## config.mk

```make
export PLATFORM = asap7
export DESIGN_NAME = fsm_seq_gen
export DESIGN_NICKNAME = d
export VERILOG_FILES = /design/src/rtl/fsm_seq_gen_pkg.sv /design/src/rtl/fsm_seq_gen_shreg.sv /design/src/rtl/fsm_seq_gen.sv
export SDC_FILE = /design/constraint.sdc
export NUM_CORES = 1
export LEC_CHECK = 0
export BUFFER_PORTS_ARGS = -buffer_cell BUFx2_ASAP7_75t_R
export CELL_PAD_IN_SITES_DETAIL_PLACEMENT = 2
export CELL_PAD_IN_SITES_GLOBAL_PLACEMENT = 2
export CORE_ASPECT_RATIO = 1.75
export CORE_MARGIN = 0.75
export CORE_UTILIZATION = 36
export CORNER = WC
export CTS_CLUSTER_SIZE = 28
export DETAILED_ROUTE_END_ITERATION = 16
export PLACE_DENSITY_LB_ADDON = 0.1
export SETUP_SLACK_MARGIN = 20.0
export SYNTH_ARGS = -nofsm -noshare
export SYNTH_HDL_FRONTEND = slang
export SYNTH_HIERARCHICAL = 1
export SYNTH_MINIMUM_KEEP_SIZE = 0
export SYNTH_SLANG_ARGS = --single-unit
```

## constraint.sdc

```tcl
# times in ps, capacitances in fF
create_clock -name clk -period 540 [get_ports clk]
set_input_delay 0 -clock clk [delete_from_list [all_inputs] [get_ports clk]]
set_output_delay 0 -clock clk [all_outputs]
set_load 5 [all_outputs]
```

## src/rtl/fsm_seq_gen_pkg.sv

```systemverilog
// Shared state encodings and sizing helpers for the serial sequence generator.
package fsm_seq_gen_pkg;

    // Encodings match the downstream sequence detector's debug view.
    typedef enum logic [1:0] {
        ST_IDLE  = 2'b00,
        ST_SHIFT = 2'b01,
        ST_GAP   = 2'b10
    } state_t;

    // Width of a counter that must hold 0..n; never narrower than 1 bit.
    function automatic int cnt_w(input int n);
        return (n > 0) ? $clog2(n + 1) : 1;
    endfunction

endpackage

```

## src/rtl/fsm_seq_gen_shreg.sv

```systemverilog
// Parallel-load, MSB-first shift register with a bit counter that flags the last bit.
module fsm_seq_shreg #(
    parameter int NBITS = 8,
    parameter int CNT_W = 4
) (
    input  logic             clk,
    input  logic             reset_n,
    input  logic             load_i,
    input  logic             shift_i,
    input  logic [NBITS-1:0] data_i,
    output logic             msb_next_o,
    output logic             last_bit_o
);
    logic [NBITS-1:0] shreg_q, shreg_d;
    logic [CNT_W-1:0] bit_cnt_q, bit_cnt_d;

    assign last_bit_o = (bit_cnt_q == CNT_W'(NBITS - 1));
    // The bit that will be on the line next cycle, so the owner can register it.
    assign msb_next_o = shreg_d[NBITS-1];

    always_comb begin
        shreg_d   = shreg_q;
        bit_cnt_d = bit_cnt_q;
        if (load_i) begin
            shreg_d   = data_i;
            bit_cnt_d = '0;
        end else if (shift_i) begin
            shreg_d = {shreg_q[NBITS-2:0], 1'b0};
            if (!last_bit_o) bit_cnt_d = bit_cnt_q + 1'b1;
        end
    end

    always_ff @(posedge clk or negedge reset_n) begin
        if (!reset_n) begin
            shreg_q   <= '0;
            bit_cnt_q <= '0;
        end else begin
            shreg_q   <= shreg_d;
            bit_cnt_q <= bit_cnt_d;
        end
    end

endmodule

```

## src/rtl/fsm_seq_gen.sv

```systemverilog
// Serial MSB-first word transmitter with idle gap; SEQ_GEN_PARITY_EN appends an even-parity bit.
module fsm_seq_gen
    import fsm_seq_gen_pkg::*;
#(
    parameter int WIDTH = 8,
    parameter int GAP   = 2
) (
    input  logic             clk,
    input  logic             reset_n,
    input  logic             load_valid,
    input  logic [WIDTH-1:0] load_data,
    output logic             load_ready,
    output logic             out,
    output logic             out_valid,
    output logic             done,
    output logic [1:0]       state,
    output logic [1:0]       next_state
);
`ifdef SEQ_GEN_PARITY_EN
    localparam int NBITS = WIDTH + 1;
`else
    localparam int NBITS = WIDTH;
`endif
    localparam int CNT_W = cnt_w(WIDTH);
    localparam int GAP_W = cnt_w(GAP);
    localparam logic [GAP_W-1:0] GAP_LAST = GAP_W'((GAP > 0) ? GAP - 1 : 0);

    state_t             state_q, state_d;
    logic [GAP_W-1:0]   gap_cnt_q, gap_cnt_d;
    logic               out_q, out_d, out_valid_q, out_valid_d, done_q, done_d;
    logic               xfer, shift, msb_next, last_bit;
    logic [NBITS-1:0]   load_word;

`ifdef SEQ_GEN_PARITY_EN
    // Parity rides in the shift register's LSB so it falls out after the data.
    assign load_word = {load_data, ^load_data};
`else
    assign load_word = load_data;
`endif

    assign xfer  = (state_q == ST_IDLE) && load_valid;
    assign shift = (state_q == ST_SHIFT);

    fsm_seq_shreg #(.NBITS(NBITS), .CNT_W(CNT_W)) u_shreg (
        .clk        (clk),
        .reset_n    (reset_n),
        .load_i     (xfer),
        .shift_i    (shift),
        .data_i     (load_word),
        .msb_next_o (msb_next),
        .last_bit_o (last_bit)
    );

    always_comb begin
        state_d     = state_q;
        gap_cnt_d   = gap_cnt_q;
        out_d       = 1'b0;
        out_valid_d = 1'b0;
        done_d      = 1'b0;
        case (state_q)
            ST_IDLE: begin
                if (xfer) begin
                    state_d     = ST_SHIFT;
                    out_d       = msb_next;
                    out_valid_d = 1'b1;
                end
            end
            ST_SHIFT: begin
                if (last_bit) begin
                    done_d    = 1'b1;
                    gap_cnt_d = '0;
                    state_d   = (GAP > 0) ? ST_GAP : ST_IDLE;
                end else begin
                    out_d       = msb_next;
                    out_valid_d = 1'b1;
                end
            end
            ST_GAP: begin
                if (gap_cnt_q == GAP_LAST) state_d = ST_IDLE;
                else                       gap_cnt_d = gap_cnt_q + 1'b1;
            end
            default: state_d = ST_IDLE;
        endcase
    end

    always_ff @(posedge clk or negedge reset_n) begin
        if (!reset_n) begin
            state_q     <= ST_IDLE;
            gap_cnt_q   <= '0;
            out_q       <= 1'b0;
            out_valid_q <= 1'b0;
            done_q      <= 1'b0;
        end else begin
            state_q     <= state_d;
            gap_cnt_q   <= gap_cnt_d;
            out_q       <= out_d;
            out_valid_q <= out_valid_d;
            done_q      <= done_d;
        end
    end

    assign load_ready = (state_q == ST_IDLE);
    assign out        = out_q;
    assign out_valid  = out_valid_q;
    assign done       = done_q;
    assign state      = state_q;
    assign next_state = state_d;

endmodule

```

==> results of run 1 <==
-- sequential cells by signal, indices dropped and copies added, names as in the netlist --
signal,flops
state,1
u_shreg/bit_cnt_q,4
gap_cnt_q,2
done,1
out,1
out_valid,1
u_shreg/shreg_q,8
-- metrics by stage --
step / hold slack, ps / setup slack [ps] / area (sq um) / utilization (%)
2_1_floorplan: -28.2 / 131 / 14.8 / -
3_3_place_gp: 24.3 / 129 / 17.1 / 44.8
3_5_place_dp: 26.2 / 125 / 17.1 / 44.8
4_1_cts: 5.90 / 103 / 18.7 / 49.2
5_1_grt: 7.00 / 88.2 / 18.7 / 49.2
6_report: 7.56 / 103 / 18.7 / 49.2
-- worst register-to-register path, stage by stage, from the launching register on --
cell	delay (ps)
DFFASRHQNx1	102
BUFx2	54
INVx5	20
AND2x2	84
INVx5	30
OR5x1	73
OA211x2	56
-- power by group through the flow --
stage,registers (mW),logic [mW],clock network (mW)
floorplan,0.0610,0.0984,0
finish,0.0592,0.107,0.0136
CTS,0.0592,0.107,0.0138
global placement,0.0597,0.104,0
detailed placement,0.0600,0.105,0
global route,0.0602,0.113,0.0146
-- what timing repair did --
action / 4_1_cts / 5_1_grt
setup endpoints to repair: 0 / 0
hold endpoints to repair: 28 / 0
hold buffers: 20 / 0
-- how the worst max path moves through the flow --
stage,slack (ps),to,cells after the start,start
after floorplan,131,out,7,out_valid
after global placement,129,u_shreg/bit_cnt_q[2],6,out_valid
after detailed placement,125,u_shreg/bit_cnt_q[2],6,out_valid
after CTS,103,next_state[1],5,u_shreg/bit_cnt_q[2]
after global routing,88,next_state[1],5,u_shreg/bit_cnt_q[2]
final,103,next_state[1],5,u_shreg/bit_cnt_q[2]
-- cell usage after synthesis (2+ instances only) --
cell type,count
BUFx2,3
DFFASRHQNx1,18
AND2x2,6
BUFx6f,2
INVx5,2
OA21x2,3
INVx1,16
NAND2x1,7
OA211x2,10
AO21x1,9
BUFx3,2
TIEHIx1,2
AND3x1,5
NOR2x1,2
-- logic make-up after synthesis --
family          count (synthesis)
simple gates                   25
flops                          18
other cells                     2
compound gates                 26
buf+inv                        27
-- area by class of cell --
cell class	instances	area (sq um)
Fill cell	282	19.3
Sequential cell	18	6.82
Multi-Input combinational cell	51	5.26
Timing Repair Buffer	40	2.92
Tap cell	60	1.75
Inverter	19	0.977
Tie cell	18	0.787
Clock buffer	3	0.219
-- per-layer routing --
layer	routed length [um]	up-vias	track usage (%)
M1	-	400	-
M2	98	564	12.2
M3	175	43	15.3
M4	14	13	1.72
M5	9	0	2.80
M6	0	0	0
M7	0	-	0
==> flow_summary.toml, run 1 <==
[final_layout]
layout_commonest_cell = "BUFx2"
drive_gt1_share_pct = 44.3
antenna_cells = 0
most-common-layout-cells = "BUFx2 (43), DFFASRHQNx1 (18), TIEHIx1 (18)"
nNetsFinal = 162
area_growth_pct = 32.9
instances_no_fill = 209

[route]
drt-total-wl_um = 298
first_pass_iters = 2
first_iter_violations = 41
via_count = 1020
vias_per_cell = 4.88
remaining_drc_errors = 0
ant_nets = 0
wl_per_cell_um = 1.43

[clocking]
path_clk_slew_ps = 47
clk_path_buf_depth = 2
cts_made_buffers = 3
htree_levels = 1
root_buffer = "BUFx2"
postCtsSetupBuffers = 0
clock_latency_ps = 66
cts_resized = 0
clock_sinks = 18
cts_tree = "done"

[timing]
worst_pin_slew_ps = 135
skew_ps = 6.32
slew_headroom_pct = 57.8
setup_viol = 0
period_share_pct = 81.0
slew_violations = 0
layout_min_cycle_time_ps = 437
setup_tns_ps = 0
rsz0062_at_grt = "false"
hold_viol_final = 0
fmax_mhz = 2290

[global_routing]
grtUsageTotal_pct = 6.71
grt_overflow = 0
grt_max_degree = 20
grt_pass1_vias = 1129
grt_pass1_wl_um = 504

[power_and_ir_drop]
p_comb_share_pct = 59.5
irDropWorstVdd_uv = 2480
powerDensity_nw_per_um2 = 9580
power.total_mw = 0.179
intPower_mw = 0.104
clock_power_share_pct = 7.6
p_sw_mw = 0.0751
p_leak_nw = 161
p_sw_share_pct = 41.8
p_seq_share_pct = 33.0

[worst_setup_path]
worstPathMaxFanout = 5
rr_startpoint = "out_valid"
path_buf_inv = 1
cp-start-kind = "flip-flop"
cp_cell_sequence = "OR3x1 > NOR2x1 > AND3x1 > OR2x6 > BUFx2"
worst_path_max_delay_cell = "DFFASRHQNx1"
critPathKind = "flip-flop to output port"
cp_top_family = "simple AND/OR/NAND/NOR gates"
reg2regPathDepth = 6
worst_setup_path_end_kind = "output port"
reg2reg_slack_ps = 115
r2r_end = "u_shreg/bit_cnt_q[2]"
max_stage_delay_ps = 122
worst_ep_required_time_ps = 540
worstPathArrival_ps = 437

[place]
dp_hpwl_um = 218
dp.cells = 186
portBuffers = 18
place_congestion = 0.522

[outcome]
status = "completed"

[job]
drv_cap = 0

[yosys]
synth-seq-cells = 18
synth_comb_area_leader = "compound AO/OA/AOI/OAI gates"
synthSimpleGateAreaFrac_pct = 17.0
synthAdderAreaFrac_pct = 0
synthArstFlopShare_pct = 100
synthXorXnorAreaFrac_pct = 0
avgSynthCellArea_sq_um = 0.144
synth_compound_area_share_pct = 20.4
ys_top_cells_by_area = "DFFASRHQNx1 (48%), OA211x2 (8.3%), AO21x1 (5.6%), INVx1 (5.0%), NAND2x1 (4.3%)"
netlist_instances = 98
syn-cell-area_sq_um = 14.1
synth_flop_cell = "DFFASRHQNx1"
synth_top_area_cell = "DFFASRHQNx1"
synth_cell_types = 25
yosys_warnings = 33
synth_top_area_share_pct = 48.4
yosysSeqAreaShare_pct = 48.4

[floorplanning]
start_util_pct = 37.0
pin_count = 19
die_area_sq_um = 60.9
die_w_um = 6.23
design.core.area_sq_um = 38.1
die_h_um = 9.78
num_rows = 30

[min_path]
holdPathEnd = "u_shreg/shreg_q[2]"
hold_depth = 4
min_from = "load_data[2]"
hp-class = "input port to flip-flop"
Note: power is estimated with default switching activity, not from simulation.
==> run 2, diff against run 1 <==
--- a/config.mk
+++ b/config.mk
@@ -5,12 +5,13 @@
 export SDC_FILE = /design/constraint.sdc
 export NUM_CORES = 1
 export LEC_CHECK = 0
+export ABC_AREA = 1
 export BUFFER_PORTS_ARGS = -buffer_cell BUFx2_ASAP7_75t_R
 export CELL_PAD_IN_SITES_DETAIL_PLACEMENT = 2
 export CELL_PAD_IN_SITES_GLOBAL_PLACEMENT = 2
 export CORE_ASPECT_RATIO = 1.75
 export CORE_MARGIN = 0.75
-export CORE_UTILIZATION = 36
+export CORE_UTILIZATION = 34
 export CORNER = WC
 export CTS_CLUSTER_SIZE = 28
 export DETAILED_ROUTE_END_ITERATION = 16
==> constraint.sdc (replaced) <==
# times in ps, capacitances in fF
create_clock -name clk -period 400 [get_ports clk]
set_input_delay 0 -clock clk [delete_from_list [all_inputs] [get_ports clk]]
set_output_delay 0 -clock clk [all_outputs]
set_load 5 [all_outputs]
==> flow_summary.toml, run 2 <==
[outcome]
status = "completed"

[final_layout]
drive_gt1_share_pct = 48.5
nNetsFinal = 175
antenna_cells = 0
top_register = "u_shreg/shreg_q"
largest_reg_flops = 8
area_growth_pct = 41.6
final_core_util_pct = 49.5
largest_registers = "u_shreg/shreg_q: 8 flops, u_shreg/bit_cnt_q: 4 flops, gap_cnt_q: 2 flops"
fin_area_sq_um = 21.5
most-common-layout-cells = "BUFx2 (46), DFFASRHQNx1 (18), TIEHIx1 (18)"
layout_commonest_cell = "BUFx2"
fill_cells = 304
multi_input_area_sq_um = 6.90
regArea_sq_um = 6.82

[worst_setup_path]
cp_cell_sequence = "NAND2x2 > NOR2x2 > OR3x1 > NAND2x2 > BUFx6f"
worst_setup_path_end_kind = "output port"
reg2regPathDepth = 7
cp_top_family = "simple AND/OR/NAND/NOR gates"
cp_common_cell = "NAND2x2"
worst_ep_required_time_ps = 400
cp-start-kind = "flip-flop"
worstPathMaxFanout = 3
worstPathArrival_ps = 367
max_stage_delay_ps = 115
critPathKind = "flip-flop to output port"
path_buf_inv = 1
rr_startpoint = "state[1]"
reg2reg_slack_ps = 44
r2r_end = "out"
worst_path_max_delay_cell = "DFFASRHQNx1"

[timing]
slew_headroom_pct = 60.4
fmax_mhz = 2720
whs_ps = 3.12
rsz0062_at_grt = "false"
setup_tns_ps = 0
hold_viol_final = 0
layout_min_cycle_time_ps = 367
setup_viol = 0
period_share_pct = 91.8
skew_ps = 6.21
slew_violations = 0
worst_pin_slew_ps = 127

[place]
postPlaceCellArea_sq_um = 19.0
dp_hpwl_um = 215
portBuffers = 18
place_congestion = 0.498

[route]
wl_m4_um = 11
first_pass_iters = 3
wl_m3_um = 176
vias_per_cell = 4.37
wl_m2_um = 91
via_count = 991
wl_per_cell_um = 1.28
first_iter_violations = 1
topRoutingLayerUsed = "M5"
remaining_drc_errors = 0
drt-total-wl_um = 290
ant_nets = 0

[yosys]
synth_commonest_cells = "DFFASRHQNx1 (18), INVx1 (14), OAI21x1 (8)"
synth_flop_cell = "DFFASRHQNx1"
yosys_warnings = 33
synth_top_area_cell = "DFFASRHQNx1"
netlist_instances = 101
yosysSeqAreaShare_pct = 45.0
synth_most_common_cell = "DFFASRHQNx1"
synthArstFlopShare_pct = 100
synth-seq-cells = 18
syn-cell-area_sq_um = 15.2
ys_top_cells_by_area = "DFFASRHQNx1 (45%), OAI21x1 (6.2%), NOR2x2 (5.8%), INVx1 (4.0%), NOR2x1 (3.5%)"
synth_cell_types = 28
synth_top_area_share_pct = 45.0
avgSynthCellArea_sq_um = 0.150

[job]
drv_cap = 0

[power_and_ir_drop]
p_sw_share_pct = 45.7
intPower_mw = 0.141
powerDensity_nw_per_um2 = 12100
p_leak_nw = 203
p_sw_mw = 0.119
p_comb_share_pct = 62.6
clock_power_share_pct = 10.0
irDropWorstVdd_uv = 3380
p_seq_share_pct = 27.5

[floorplanning]
num_rows = 32
pin_count = 19
design.core.area_sq_um = 43.4
die_w_um = 6.55
start_util_pct = 34.9
die_h_um = 10.3
die_area_sq_um = 67.7

[min_path]
holdPathEnd = "u_shreg/shreg_q[2]"
min_from = "load_data[2]"
hold_depth = 5
hp-class = "input port to flip-flop"

[global_routing]
grt_pass1_wl_um = 478
grt_overflow = 0
grtUsageTotal_pct = 5.69
grt_pass1_vias = 1105
grt_max_degree = 19

[clocking]
cts_tree = "done"
clock_latency_ps = 67
cts_made_buffers = 3
clock_sinks = 18
path_clk_slew_ps = 52
htree_levels = 1
clk_path_buf_depth = 2
root_buffer = "BUFx2"
==> run 2: cell type report <==
| cell class | count | share of cell area, % |
|---|---|---|
| well taps | 64 | 8.69 |
| clock buffers | 4 | 1.83 |
| repair buffers | 45 | 16.0 |
| tie cells | 18 | 3.67 |
| flip-flops and latches | 18 | 31.8 |
| multi-input cells | 56 | 32.1 |
| inverters | 22 | 5.97 |
==> run 2: how the worst max path moves through the flow <==
stage | start | endpoint | slack [ps] | depth (start not counted)
after global routing | u_shreg/bit_cnt_q[2] | next_state[0] | 16 | 6
after floorplan | state[1] | out | 20 | 6
after global placement | state[1] | out | 34 | 5
after detailed placement | state[1] | out | 31 | 5
after CTS | u_shreg/bit_cnt_q[0] | next_state[0] | 13 | 6
final | u_shreg/bit_cnt_q[3] | next_state[0] | 33 | 5
==> run 2: layer usage <==
layer	GRT usage, %	vias to the layer above
M1	-	416
M2	10.1	530
M7	0	-
M6	0	0
M3	13.3	29
M4	1.40	16
M5	2.34	0
==> run 2: power by group through the flow <==
stage               Combinational (mW)  Sequential [mW]  Clock (mW)
floorplan                        0.121           0.0765           0
global placement                 0.138           0.0760           0
detailed placement               0.139           0.0762           0
CTS                              0.152           0.0715      0.0265
global route                     0.171           0.0727      0.0280
finish                           0.163           0.0715      0.0259
==> run 2: per-stage QoR <==
stage / cells / worst slack, ps / power [mW]
5_1_grt: 227 / 16.1 / 0.272
4_1_cts: 221 / 13.0 / 0.250
3_3_place_gp: 198 / 34.1 / 0.214
2_1_floorplan: 117 / 20.3 / 0.198
6_report: 227 / 32.8 / 0.260
3_5_place_dp: 198 / 30.8 / 0.215
==> run 2: worst min-delay path, cell delays in order <==
cell     delay (ps)
BUFx2            23
BUFx2            26
BUFx2            27
AOI22x1          15
OAI21x1          12
==> run 2: repair_timing <==
action,in CTS,in global routing
setup buffers,6,6
setup endpoints to repair,2,2
endpoints found under the hold margin,24,0
hold buffers,13,0
pin swaps,2,3
resized for setup,2,3
==> run 2: cell families (layout without fill, tap and decap cells) <==
family                 after synthesis  after routing  share of synthesized area [%]
AOI/OAI and AO/OA                   24             24                           18.6
buffers and inverters               25             71                           10.1
DFF                                 18             18                           45.0
other                                2             18                          0.577
and+or+nand+nor                     32             32                           25.8
==> run 3, diff against run 2 <==
--- a/config.mk
+++ b/config.mk
@@ -19,6 +19,5 @@
 export SETUP_SLACK_MARGIN = 20.0
 export SYNTH_ARGS = -nofsm -noshare
 export SYNTH_HDL_FRONTEND = slang
-export SYNTH_HIERARCHICAL = 1
-export SYNTH_MINIMUM_KEEP_SIZE = 0
 export SYNTH_SLANG_ARGS = --single-unit
+export TNS_END_PERCENT = 5
==> flow_summary.toml, run 3 <==
[outcome]
status = "completed"

[final_layout]
layout_commonest_cell = "BUFx2"
fill_cells = 318
most-common-layout-cells = "BUFx2 (48), NAND2x1 (21), DFFASRHQNx1 (18), TIEHIx1 (18), INVx1 (15)"
largest_registers = "u_shreg.shreg_q: 8 flops, u_shreg.bit_cnt_q: 4 flops"
final_core_util_pct = 48.8
drive_gt1_share_pct = 37.3
regArea_sq_um = 6.82
area_growth_pct = 39.3
largest_reg_flops = 8
top_register = "u_shreg.shreg_q"
nNetsFinal = 179
antenna_cells = 0
multi_input_area_sq_um = 6.62

[clocking]
clock_latency_ps = 67
cts_tree = "done"
path_clk_slew_ps = 49
root_buffer = "BUFx2"
clk_path_buf_depth = 2
clock_sinks = 18
htree_levels = 1
cts_made_buffers = 3

[floorplanning]
num_rows = 32
die_area_sq_um = 67.2
start_util_pct = 35.0
pin_count = 19
die_w_um = 6.53
design.core.area_sq_um = 42.9
die_h_um = 10.3

[global_routing]
grt_overflow = 0
grt_max_degree = 19
grt_pass1_wl_um = 510
grtUsageTotal_pct = 6.13
grt_pass1_vias = 1179

[route]
first_pass_iters = 2
wl_per_cell_um = 1.38
via_count = 1095
vias_per_cell = 4.76
ant_nets = 0
drt-total-wl_um = 317
remaining_drc_errors = 0
first_iter_violations = 9

[worst_setup_path]
r2r_end = "u_shreg.shreg_q[7]"
critPathKind = "flip-flop to flip-flop"
worst_setup_path_end_kind = "flip-flop"
reg2reg_slack_ps = 34
worstPathArrival_ps = 404
cp-start-kind = "flip-flop"
worst_ep_required_time_ps = 438
rr_startpoint = "state[1]"
reg2regPathDepth = 4
worstPathMaxFanout = 10

[yosys]
synth_cell_types = 24
synth_most_common_cell = "NAND2x1"
synth_top_area_cell = "DFFASRHQNx1"
syn-cell-area_sq_um = 15.0
netlist_instances = 102
yosys_warnings = 1
yosysSeqAreaShare_pct = 45.4
synth_commonest_cells = "NAND2x1 (21), DFFASRHQNx1 (18), INVx1 (15)"
synth-seq-cells = 18
avgSynthCellArea_sq_um = 0.147
synthArstFlopShare_pct = 100
synth_flop_cell = "DFFASRHQNx1"
synth_top_area_share_pct = 45.4
ys_top_cells_by_area = "DFFASRHQNx1 (45%), NAND2x1 (12%), OAI21x1 (7.8%), AOI22x1 (5.8%), INVx1 (4.4%)"

[power_and_ir_drop]
p_sw_share_pct = 48.8
powerDensity_nw_per_um2 = 12000
irDropWorstVdd_uv = 3910
intPower_mw = 0.129
p_seq_share_pct = 27.6
p_comb_share_pct = 64.9
p_sw_mw = 0.123
p_leak_nw = 180
clock_power_share_pct = 7.5

[timing]
setup_tns_ps = 0
slew_violations = 0
skew_ps = 5.30
rsz0062_at_grt = "true"
setup_viol = 0
period_share_pct = 91.4
slew_headroom_pct = 48.1
worst_pin_slew_ps = 166
layout_min_cycle_time_ps = 366
hold_viol_final = 0
fmax_mhz = 2740

[min_path]
holdPathEnd = "u_shreg.shreg_q[5]"
min_from = "load_data[5]"
hold_depth = 5
hp-class = "input port to flip-flop"

[place]
dp_hpwl_um = 240
place_congestion = 0.496
portBuffers = 18

[job]
drv_cap = 0
-- run 3: cell types whose count changed in the layout (fill, tap and decap cells not counted), moves of 3 or more --
cell	change
NOR2x1	+3
AOI22x1	+3
INVx4	-3
NAND2x1	+17
BUFx3	+4
NOR2x2	-7
AO21x1	-5
AND2x2	-3
NAND2x2	-3
-- run 3: routing by layer --
layer	global-route usage [%]	routed length [um]	up-vias
M1	-	-	428
M2	9.96	96	607
M3	15.4	197	41
M4	1.53	13	19
M5	2.04	9	0
M6	0	0	0
M7	0	0	-
-- run 3: worst max-delay path: stages (launching register included) --
cell	delay [ps]
DFFASRHQNx1	89
BUFx3	52
AND3x1	113
NAND2x1	48
NAND2x1	32
-- run 3: worst max-delay path by stage --
stage | slack, ps | cells after the start | from | end
4_1_cts | 17 | 5 | state[0] | next_state[0]
6_report | 34 | 4 | state[1] | u_shreg.shreg_q[7]
2_1_floorplan | 77 | 6 | state[0] | gap_cnt_q[0]
5_1_grt | 18 | 5 | state[0] | next_state[1]
3_3_place_gp | 48 | 5 | state[0] | u_shreg.shreg_q[6]
3_5_place_dp | 41 | 4 | state[1] | u_shreg.shreg_q[7]
-- run 3: final cells by class --
type                    count  area share [%]
flip-flops and latches     18            32.6
multi-input cells          60            31.6
inverters                  17            4.18
repair buffers             50            17.9
clock buffers               3            1.04
well taps                  64            8.91
tie cells                  18            3.76
-- run 3: logic make-up after synthesis --
kind of cell / Yosys count / share of synthesized area, %
compound gates: 22 / 18.2
xor+xnor: 1 / 1.07
buf+inv: 23 / 10.3
flops: 18 / 45.4
other cells: 1 / 0.291
simple gates: 37 / 24.7
-- run 3: repair_timing --
| item | CTS | global route |
|---|---|---|
| endpoints found under the hold margin | 27 | 0 |
| resized for setup | 3 | 1 |
| hold buffers | 20 | 0 |
| endpoints found under the setup margin | 2 | 2 |
| setup buffers | 4 | 4 |
| pin swaps | 1 | 1 |
-- run 3: through the flow --
stage	instances	cell area, sq um	hold slack, ps	setup slack (ps)	total power [mW]
after floorplan	119	15.8	-28.2	76.5	0.197
after global placement	199	18.6	26.8	47.7	0.215
after detailed placement	199	18.6	26.8	41.0	0.218
after CTS	226	20.6	4.18	17.1	0.245
after global routing	230	20.9	3.59	17.7	0.263
final	230	20.9	5.04	34.5	0.252
-- run 3: power groups by stage --
stage | clock, mW | combinational (mW) | sequential [mW]
after global routing | 0.0203 | 0.172 | 0.0705
after CTS | 0.0191 | 0.157 | 0.0696
after detailed placement | 0 | 0.145 | 0.0728
final | 0.0190 | 0.164 | 0.0695
after global placement | 0 | 0.143 | 0.0722
after floorplan | 0 | 0.125 | 0.0714
